==> src/rtl/serial_adder_if.sv <==
// serial_adder_if: operand/result bundle for serial_adder.
//   master : drives START/SUB/CIN/A/B, observes BUSY/DONE/SUM/COUT/OVF
//   slave  : the adder side of the same signals
interface serial_adder_if #(
    parameter int WIDTH = 8
);
    logic             START;
    logic             SUB;
    logic             CIN;
    logic [WIDTH-1:0] A;
    logic [WIDTH-1:0] B;
    logic             BUSY;
    logic             DONE;
    logic [WIDTH-1:0] SUM;
    logic             COUT;
    logic             OVF;

    modport master (
        output START, SUB, CIN, A, B,
        input  BUSY, DONE, SUM, COUT, OVF
    );

    modport slave (
        input  START, SUB, CIN, A, B,
        output BUSY, DONE, SUM, COUT, OVF
    );
endinterface

==> src/rtl/serial_adder.sv <==
// serial_adder: digit-serial add/subtract, DIGIT bits per clock, LSB first.
//   CLK, RST_N : clock, asynchronous active-low reset
//   bus.START  : capture operands and begin (honoured in IDLE or DONE)
//   bus.SUB    : 0 = A+B+CIN, 1 = A-B
//   bus.CIN    : carry-in, add mode only
//   bus.A/B    : operands
//   bus.BUSY   : operation in progress
//   bus.DONE   : one-cycle result-valid pulse
//   bus.SUM/COUT/OVF : registered result, updated only when entering DONE
module serial_adder #(
    parameter int WIDTH = 8,
    parameter int DIGIT = 1
) (
    input  logic          CLK,
    input  logic          RST_N,
    serial_adder_if.slave bus
);
    localparam int N  = WIDTH / DIGIT;
    localparam int CW = (N > 1) ? $clog2(N) : 1;

    generate
        if (DIGIT < 1 || WIDTH < 2 || (WIDTH % DIGIT) != 0) begin : g_bad_params
            $error("serial_adder: WIDTH must be >= 2 and a multiple of DIGIT");
        end
    endgenerate

    typedef enum logic [1:0] {S_IDLE, S_RUN, S_DONE} state_t;

    state_t           state_q, state_d;
    logic [WIDTH-1:0] a_q, a_d, b_q, b_d;
    logic [WIDTH-1:0] acc_q, acc_d;
    logic [WIDTH-1:0] sum_q, sum_d;
    logic             carry_q, carry_d;
    logic             cout_q, cout_d;
    logic             ovf_q, ovf_d;
    logic [CW-1:0]    cnt_q, cnt_d;

    // Ripple slice over the low DIGIT bits of the shifting operands.
    // c[DIGIT-1] is the carry into the slice MSB, which on the final slice
    // is the carry into the word MSB and feeds the overflow flag.
    logic [DIGIT:0]   c;
    logic [DIGIT-1:0] slice;
    logic [WIDTH-1:0] slice_ext;

    always_comb begin
        c         = '0;
        slice     = '0;
        slice_ext = '0;
        c[0]      = carry_q;
        for (int i = 0; i < DIGIT; i++) begin
            slice[i] = a_q[i] ^ b_q[i] ^ c[i];
            c[i+1]   = (a_q[i] & b_q[i]) | (c[i] & (a_q[i] ^ b_q[i]));
        end
        slice_ext[DIGIT-1:0] = slice;
    end

    always_comb begin
        state_d = state_q;
        a_d     = a_q;
        b_d     = b_q;
        acc_d   = acc_q;
        sum_d   = sum_q;
        carry_d = carry_q;
        cout_d  = cout_q;
        ovf_d   = ovf_q;
        cnt_d   = cnt_q;
        case (state_q)
            S_IDLE, S_DONE: begin
                state_d = S_IDLE;
                if (bus.START) begin
                    state_d = S_RUN;
                    a_d     = bus.A;
                    // subtraction is A + ~B + 1
                    b_d     = bus.SUB ? ~bus.B : bus.B;
                    carry_d = bus.SUB ? 1'b1 : bus.CIN;
                    acc_d   = '0;
                    cnt_d   = '0;
                end
            end
            S_RUN: begin
                a_d     = a_q >> DIGIT;
                b_d     = b_q >> DIGIT;
                carry_d = c[DIGIT];
                // result slices enter at the top and walk down to bit 0
                acc_d   = (acc_q >> DIGIT) | (slice_ext << (WIDTH - DIGIT));
                cnt_d   = cnt_q + CW'(1);
                if (cnt_q == CW'(N - 1)) begin
                    state_d = S_DONE;
                    sum_d   = acc_d;
                    cout_d  = c[DIGIT];
                    ovf_d   = c[DIGIT] ^ c[DIGIT-1];
                end
            end
            default: state_d = S_IDLE;
        endcase
    end

    always_ff @(posedge CLK or negedge RST_N) begin
        if (!RST_N) begin
            state_q <= S_IDLE;
            a_q     <= '0;
            b_q     <= '0;
            acc_q   <= '0;
            sum_q   <= '0;
            carry_q <= 1'b0;
            cout_q  <= 1'b0;
            ovf_q   <= 1'b0;
            cnt_q   <= '0;
        end else begin
            state_q <= state_d;
            a_q     <= a_d;
            b_q     <= b_d;
            acc_q   <= acc_d;
            sum_q   <= sum_d;
            carry_q <= carry_d;
            cout_q  <= cout_d;
            ovf_q   <= ovf_d;
            cnt_q   <= cnt_d;
        end
    end

    assign bus.BUSY = (state_q == S_RUN);
    assign bus.DONE = (state_q == S_DONE);
    assign bus.SUM  = sum_q;
    assign bus.COUT = cout_q;
    assign bus.OVF  = ovf_q;
endmodule

==> src/flat_wrapper.sv <==
// flat-port wrapper written by rule: the top's interface ports become plain ports
module serial_adder_flat 
#(
    parameter int WIDTH = 8,
    parameter int DIGIT = 1
)
  (CLK, RST_N, bus_START, bus_SUB, bus_CIN, bus_A, bus_B, bus_BUSY, bus_DONE, bus_SUM, bus_COUT, bus_OVF);
  serial_adder_if #(.WIDTH(WIDTH)) bus_i ();
  input  logic CLK;
  input  logic RST_N;
  input wire logic [$bits(bus_i.START)-1:0] bus_START;
  input wire logic [$bits(bus_i.SUB)-1:0] bus_SUB;
  input wire logic [$bits(bus_i.CIN)-1:0] bus_CIN;
  input wire logic [$bits(bus_i.A)-1:0] bus_A;
  input wire logic [$bits(bus_i.B)-1:0] bus_B;
  output wire logic [$bits(bus_i.BUSY)-1:0] bus_BUSY;
  output wire logic [$bits(bus_i.DONE)-1:0] bus_DONE;
  output wire logic [$bits(bus_i.SUM)-1:0] bus_SUM;
  output wire logic [$bits(bus_i.COUT)-1:0] bus_COUT;
  output wire logic [$bits(bus_i.OVF)-1:0] bus_OVF;
  assign bus_i.START = bus_START;
  assign bus_i.SUB = bus_SUB;
  assign bus_i.CIN = bus_CIN;
  assign bus_i.A = bus_A;
  assign bus_i.B = bus_B;
  assign bus_BUSY = bus_i.BUSY;
  assign bus_DONE = bus_i.DONE;
  assign bus_SUM = bus_i.SUM;
  assign bus_COUT = bus_i.COUT;
  assign bus_OVF = bus_i.OVF;
  serial_adder #(.WIDTH(WIDTH), .DIGIT(DIGIT)) u_core (.CLK(CLK), .RST_N(RST_N), .bus(bus_i));
endmodule
==> config.mk <==
export PLATFORM = ihp-sg13g2
export DESIGN_NAME = serial_adder_flat
export DESIGN_NICKNAME = d
export VERILOG_FILES = /design/src/rtl/serial_adder_if.sv /design/src/rtl/serial_adder.sv /design/src/flat_wrapper.sv
export SDC_FILE = /design/constraint.sdc
export NUM_CORES = 1
export LEC_CHECK = 0
export ABC_CLOCK_PERIOD_IN_PS = 1100
export BUFFER_PORTS_ARGS = -buffer_cell sg13g2_buf_2
export CAP_MARGIN = 20
export CORE_MARGIN = 35
export CORE_UTILIZATION = 55
export DETAILED_ROUTE_END_ITERATION = 12
export GPL_ROUTABILITY_DRIVEN = 0
export PLACE_DENSITY = 0.89
export REMOVE_ABC_BUFFERS = 1
export SETUP_SLACK_MARGIN = 0.5
export SYNTH_ARGS = -nofsm -noshare
export SYNTH_HDL_FRONTEND = slang
export SYNTH_SLANG_ARGS = --single-unit
==> constraint.sdc <==
create_clock -name CLK -period 1.1 [get_ports CLK]
set_input_delay 0.11 -clock CLK [delete_from_list [all_inputs] [get_ports CLK]]
set_output_delay 0.11 -clock CLK [all_outputs]
set_load 0.05 [all_outputs]
==> results of run 1 <==
-- synthesized netlist by cell type, types with 2 or more instances --
library cell / n / area [sq um]
buf_8: 4 / 94.3
dfrbpq_1: 39 / 1910
a21oi_1: 4 / 36.3
buf_2: 2 / 18.1
o21ai_1: 30 / 272
nand2_2: 2 / 21.8
nand2b_2: 2 / 29.0
a22oi_1: 14 / 152
nor2b_1: 2 / 18.1
or3_1: 2 / 25.4
inv_1: 18 / 98.0
xor2_1: 7 / 102
nand2_1: 5 / 36.3
mux2_1: 9 / 163
nand3_1: 9 / 81.6
buf_4: 2 / 29.0
xnor2_1: 3 / 43.5
inv_4: 2 / 21.8
-- stage by stage --
stage / instance area (sq um) / hold slack [ps] / cells / setup TNS [ps] / utilization (%)
3_3_place_gp: 3510 / 275 / 205 / 0 / 64.1
5_1_grt: 4340 / 31.6 / 241 / 0 / 79.1
3_5_place_dp: 3510 / 276 / 205 / 0 / 64.1
2_1_floorplan: 3080 / 206 / 154 / -51.7 / -
6_report: 4340 / 47.1 / 241 / 0 / 79.1
4_1_cts: 4120 / 38.3 / 235 / 0 / 75.2
-- layer usage --
| metal | vias up | GRT usage, % | share of wire, % |
|---|---|---|---|
| Metal1 | 751 | - | - |
| Metal2 | 648 | 9.44 | 50 |
| Metal3 | 49 | 7.17 | 45 |
| Metal4 | 0 | 0 | 4.7 |
| Metal5 | - | 0 | 0 |
-- logic make-up (layout without fill, tap and decap cells) --
family          count (synthesis)  count (layout)  share of synthesized area (%)
flops                          39              39                           59.2
mux                             9               9                           5.06
compound gates                 49              49                           14.7
buf+inv                        29             107                           8.33
simple gates                   27              27                           8.21
xor+xnor                       10              10                           4.50
-- layout by cell type, fill, tap and decap left out, types with 2 or more instances in the layout --
master / Yosys / routed
inv_4: 2 / 2
buf_16: 0 / 3
dfrbpq_2: 0 / 14
buf_4: 2 / 11
buf_1: 1 / 27
xnor2_1: 3 / 3
nand2b_2: 2 / 2
buf_2: 2 / 24
nand2_1: 5 / 3
a22oi_1: 14 / 14
a21oi_1: 4 / 3
nand3_1: 9 / 9
buf_8: 4 / 21
nor2b_1: 2 / 2
nand2_2: 2 / 4
mux2_1: 9 / 9
inv_1: 18 / 19
xor2_1: 7 / 7
dfrbpq_1: 39 / 25
o21ai_1: 30 / 30
or3_1: 2 / 2
-- worst min-delay path, delay by kind of cell --
family	cells	cell delay (ps)
AO/OA/AOI/OAI	1	40
buffers and inverters	1	60
AND/OR/NAND/NOR	1	30
-- how the worst max path moves through the flow --
stage | startpoint | end | slack, ps | cells past startpoint
floorplan | u_core.state_q[1] | u_core.bus.OVF | -30 | 5
global placement | u_core.state_q[1] | u_core.bus.SUM[7] | 230 | 5
detailed placement | u_core.state_q[0] | u_core.bus.SUM[7] | 190 | 5
CTS | u_core.state_q[1] | u_core.acc_q[5] | 210 | 6
global route | u_core.state_q[1] | bus_BUSY | 170 | 4
finish | u_core.state_q[1] | u_core.a_q[1] | 220 | 7
-- power breakdown --
group,switching [mW],internal [mW],total (mW)
registers,0.286,2.83,3.12
logic,1.20,1.45,2.64
clock network,0.302,0.302,0.604
-- timing repair --
action                                  in CTS  in global routing
pin swaps                                    4                  8
gates resized for setup                     61                 16
setup buffers                               20                  6
endpoints found under the setup margin      51                 51
-- flip-flops by register name (all words and copies together), names as in the netlist --
name and cells:
u_core.bus.OVF 1, u_core.carry_q 1, u_core.bus.SUM 8, u_core.state_q 2, u_core.a_q 8, u_core.bus.COUT 1, u_core.acc_q 7, u_core.cnt_q 3
u_core.b_q 8
-- layout make-up --
class                      instances  area [sq um]
clock buffer                       9           131
timing repair buffer              77          1070
clock inverter                     1          5.44
fill                             197          1140
sequential                        39          1940
multi-input combinational         95          1070
inverter                          20           120
==> results.sh, run 1 <==
export IMPL_syn_cell_area_sq_um=3230
export IMPL_tap_cells=0
export IMPL_vias_in_the_first_global_route=1468
export IMPL_max_slew_worst_pin_slew_ps=225
export IMPL_drt_first_iter_violations=87
export IMPL_post_synth_inst_count=163
export IMPL_clock_tree_root_cell="buf_4"
export IMPL_hpwl_mm=4.49
export IMPL_worst_path_buf_inv=4
export IMPL_count_of_port_buffers_added_during_placement=32
export IMPL_num_rows=19
export IMPL_fin_crit_sh_pct=79.8
export IMPL_timing_worst_setup_path_type="reg -> reg"
export IMPL_postRouteWirelength_mm=6.54
export IMPL_route_antenna_remaining_nets=0
export IMPL_initial_core_util_pct=58.9
export IMPL_fin_ws_ps=223
export IMPL_clock_latency_ps=220
export IMPL_total_leakage_power_nw=116
export IMPL_tritoncts_num_buffers=9
export IMPL_hold_path_endpoint="u_core.a_q[7]"
export IMPL_timing_critical_path_arrival_ps=970
export IMPL_vdd_drop_max_mv=8.51
export IMPL_clock_skew_final_ps=3.20
export IMPL_timing_final_hold_violations=0
export IMPL_worst_reg2reg_setup_slack_ps=220
export IMPL_grt_antenna_before_repair=0
export IMPL_final_max_slew_viol_count=0
export IMPL_max_cap_viol_count=0
export IMPL_antenna_cells=0
export IMPL_synth_yosys_seq_area_share_pct=59.2
export IMPL_critical_path_max_stage_delay_ps=180
export IMPL_critical_path_peak_fanout=7
export IMPL_cp_start_kind="register"
export IMPL_max_clock_path_buffers=2
export IMPL_rsz0062_at_grt="yes"
export IMPL_run_status="complete, no violations"
export IMPL_die_extent_in_x_microns=147
export IMPL_clk_pin_slew_worst_paths_ps=40
export IMPL_route_metal4_wl_microns=305
export IMPL_drive_gt1_share_pct=34.9
export IMPL_min_from="bus_A[7]"
export IMPL_grtUsageTotal_pct=4.10
export IMPL_fmax_mhz=1140
export IMPL_crit_chain="nand2b_2, inv_4, buf_1, buf_2, buf_8, a22oi_1, o21ai_1"
export IMPL_synthesis_area_per_instance_sq_um=19.8
export IMPL_synth_ff_type="dfrbpq_1"
export IMPL_hold_buffers=0
export IMPL_synth_warnings=1
export IMPL_holdCritPathClass="in -> reg"
export IMPL_r2r_start="u_core.state_q[1]"
export IMPL_chipHeight_microns=147
export IMPL_period_minus_slack_ps=877
export IMPL_slew_limit_headroom_pct=91.0
export IMPL_io_pin_count=33
export IMPL_route_vias_total=1448
export IMPL_detail_route_vias_per_cell=6.01
export IMPL_gr_total_overflow=0
export IMPL_routedWlPerCell_microns=27.1
export IMPL_grt_first_pass_wirelength_mm=9.71
export IMPL_drt_first_pass_iters=4
export IMPL_timing_hold_worst_path_depth=3
export IMPL_grt_max_degree=9
export IMPL_number_of_distinct_library_cell_variants_in_the_gate_level_netlist_after_synthesis=25
export IMPL_worstPathRequired_ps=1200
export IMPL_power_mw=6.37
export IMPL_endpoint_kind="register"
export IMPL_route_metal3_wl_mm=2.96
export IMPL_p_per_area_nw_per_um2=1470
export IMPL_worst_r2r_endpoint="u_core.a_q[1]"
export IMPL_htree_num_levels=3
export IMPL_setup_violations_final=0
export IMPL_design_final_nets=263
export IMPL_ff2ff_path_depth=7
export IMPL_flow_area_growth_from_synthesis_pct=34.4
export IMPL_drv_fanout=0
export IMPL_ys_seq_elements=39
export IMPL_tritoncts_clock_tree="built"
export IMPL_wl_metal2_mm=3.27
export IMPL_floorplan_die_area_sq_um=21500
export IMPL_path_delay_family="buffers and inverters"
export IMPL_post_route_drc_count=0
export IMPL_worst_path_max_delay_cell="dfrbpq_1"
export IMPL_pre_cts_ws_ps=195
export IMPL_tritoncts_num_sinks=39
export IMPL_fp_coreArea_sq_um=5480
Power figures use the tool's default switching activity.
==> run 2: changes to the inputs <==
--- a/config.mk
+++ b/config.mk
@@ -5,14 +5,14 @@
 export SDC_FILE = /design/constraint.sdc
 export NUM_CORES = 1
 export LEC_CHECK = 0
-export ABC_CLOCK_PERIOD_IN_PS = 1100
+export ABC_CLOCK_PERIOD_IN_PS = 800
 export BUFFER_PORTS_ARGS = -buffer_cell sg13g2_buf_2
 export CAP_MARGIN = 20
 export CORE_MARGIN = 35
-export CORE_UTILIZATION = 55
+export CORE_UTILIZATION = 50
 export DETAILED_ROUTE_END_ITERATION = 12
 export GPL_ROUTABILITY_DRIVEN = 0
-export PLACE_DENSITY = 0.89
+export PLACE_DENSITY = 0.85
 export REMOVE_ABC_BUFFERS = 1
 export SETUP_SLACK_MARGIN = 0.5
 export SYNTH_ARGS = -nofsm -noshare
==> constraint.sdc (replaced) <==
create_clock -name CLK -period 0.8 [get_ports CLK]
set_input_delay 0.08 -clock CLK [delete_from_list [all_inputs] [get_ports CLK]]
set_output_delay 0.08 -clock CLK [all_outputs]
set_load 0.05 [all_outputs]
==> run 2 against run 1 <==
Compared with the run above:
- the flow now finishes with violations (negative setup slack)
- total power is 29% higher
- sequential share of layout area is 1.4 points higher
- cell area is 3.5% lower
- clock power is 38% higher
- final cell count is 2.1% lower
- fmax is 5.9% higher
- worst hold slack worse by 19 ps
- critical path type unchanged
- largest power group unchanged
==> results.sh, run 2 (same netlist as run 1, synthesis figures left out) <==
export IMPL_max_clock_path_buffers=2
export IMPL_total_leakage_power_nw=155
export IMPL_setup_violations_final=15
export IMPL_finalHoldWorstSlack_ps=27.7
export IMPL_postRouteWirelength_mm=6.14
export IMPL_p_per_area_nw_per_um2=1970
export IMPL_antenna_cells=0
export IMPL_mostFrequentLayoutCells="o21ai_1, buf_2, dfrbpq_1, buf_1, inv_1"
export IMPL_power_switching_share_pct=27.9
export IMPL_post_route_drc_count=0
export IMPL_power_clock_fraction_pct=10.1
export IMPL_gr_total_overflow=0
export IMPL_chipHeight_microns=150
export IMPL_routedWlPerCell_microns=26.0
export IMPL_slew_limit_headroom_pct=94.5
export IMPL_route_antenna_remaining_nets=0
export IMPL_period_minus_slack_ps=828
export IMPL_num_rows=20
export IMPL_clock_skew_final_ps=7.75
export IMPL_fp_coreArea_sq_um=6060
export IMPL_htree_num_levels=3
export IMPL_timing_critical_path_arrival_ps=940
export IMPL_holdCritPathClass="in -> reg"
export IMPL_critical_path_cell_count=4
export IMPL_worst_path_max_delay_cell="dfrbpq_1"
export IMPL_grt_first_pass_wirelength_mm=9.33
export IMPL_max_cap_viol_count=0
export IMPL_ff2ff_path_depth=4
export IMPL_clock_tree_root_cell="buf_4"
export IMPL_tap_cells=0
export IMPL_detail_route_vias_per_cell=5.71
export IMPL_endpoint_kind="register"
export IMPL_hpwl_mm=4.63
export IMPL_final_max_slew_viol_count=0
export IMPL_layout_cell_area_non_filler_sq_um=4190
export IMPL_fin_crit_sh_pct=104
export IMPL_power_mw=8.23
export IMPL_clock_latency_ps=230
export IMPL_path_delay_family="simple AND/OR/NAND/NOR gates"
export IMPL_vdd_drop_max_mv=13.1
export IMPL_cp_start_kind="register"
export IMPL_design_final_nets=258
export IMPL_place_area_sq_um=3690
export IMPL_crit_chain="nand2b_2, buf_2, nor4_1, a21o_1"
export IMPL_p_seq_share_pct=51.6
export IMPL_floorplan_die_area_sq_um=22600
export IMPL_count_of_port_buffers_added_during_placement=32
export IMPL_worst_path_buf_inv=1
export IMPL_clk_pin_slew_worst_paths_ps=40
export IMPL_grt_antenna_before_repair=0
export IMPL_rsz0062_at_grt="yes"
export IMPL_commonest_non_fill_non_tap_cell_in_the_layout="o21ai_1"
export IMPL_hold_buffers=0
export IMPL_violations="negative setup slack"
export IMPL_tritoncts_clock_tree="built"
export IMPL_max_slew_worst_pin_slew_ps=137
export IMPL_drive_gt1_share_pct=33.1
export IMPL_tritoncts_num_buffers=9
export IMPL_drt_first_pass_iters=4
export IMPL_worstPathRequired_ps=920
export IMPL_timing_final_hold_violations=0
export IMPL_flow_area_growth_from_synthesis_pct=29.8
export IMPL_route_vias_total=1347
export IMPL_run_status="finished, violations left"
export IMPL_timing_hold_worst_path_depth=3
export IMPL_fmax_mhz=1210
export IMPL_comb_power_share_pct=38.2
export IMPL_tritoncts_num_sinks=39
export IMPL_vias_in_the_first_global_route=1434
export IMPL_timing_worst_setup_path_type="reg -> reg"
export IMPL_io_pin_count=33
export IMPL_net_switching_power_mw=2.30
export IMPL_critical_path_peak_fanout=7
export IMPL_critical_path_max_stage_delay_ps=180
export IMPL_grtUsageTotal_pct=3.86
export IMPL_drv_fanout=0
export IMPL_timing_setup_tns_ps=-148
export IMPL_drt_first_iter_violations=78
export IMPL_grt_max_degree=9
export IMPL_initial_core_util_pct=53.2
export IMPL_internal_power_mw=5.93
export IMPL_fin_ws_ps=-28.5
export IMPL_die_extent_in_x_microns=150
-- run 2: cell types whose count changed in the layout (fill, tap and decap cells not counted), sizes merged --
cell	previous run	this run
buf	86	81
-- run 2: layer usage --
layer   vias to the layer above  wire length (microns)  track usage, %
Metal2                      602                   3130            9.09
Metal1                      734                      -               -
Metal4                        0                     33               0
Metal5                        -                      0               0
Metal3                       11                   2980            6.60
-- run 2: what timing repair did --
action / 4_1_cts / 5_1_grt
setup endpoints to repair: 60 / 51
gates resized for setup: 40 / 4
pin swaps: 1 / 0
hold endpoints to repair: 0 / 0
setup buffers: 10 / 2
-- run 2: power by group through the flow --
stage	registers [mW]	clock network (mW)	logic, mW
after CTS	4.24	0.847	3.10
after global placement	4.17	0	2.43
after global routing	4.31	0.927	3.40
after floorplan	4.48	0	1.15
after detailed placement	4.19	0	2.51
final	4.25	0.834	3.15
-- run 2: per-stage QoR --
stage	setup WS (ps)	util, %	std cells
2_1_floorplan	-326	-	154
3_5_place_dp	-46.9	61.0	214
6_report	-28.5	69.1	236
5_1_grt	-80.4	69.1	236
4_1_cts	-38.0	68.5	234
3_3_place_gp	-7.81	61.0	214
-- run 2: worst paths after layout --
path,from,end,slack (ps)
setup reg to reg,u_core.state_q[1],u_core.bus.COUT,-30
hold reg to reg,u_core.b_q[7],u_core.b_q[7],300
hold / removal,bus_A[7],u_core.a_q[7],30
max in group asynchronous,RST_N,u_core.b_q[0],500
min in group asynchronous,RST_N,u_core.b_q[2],90
setup / recovery,u_core.state_q[1],u_core.bus.COUT,-30
-- run 2: worst reg2reg max path: stages (launching register included) --
cell	delay (ps)
dfrbpq_1	180
nand2b_2	130
buf_2	130
nor4_1	170
a21o_1	100
-- run 2: layout make-up --
cell class	count	area, sq um
Fill cell	267	1870
Inverter	20	120
Clock inverter	1	5.44
Multi-Input combinational cell	95	1050
Clock buffer	9	131
Timing Repair Buffer	72	951
Sequential cell	39	1930
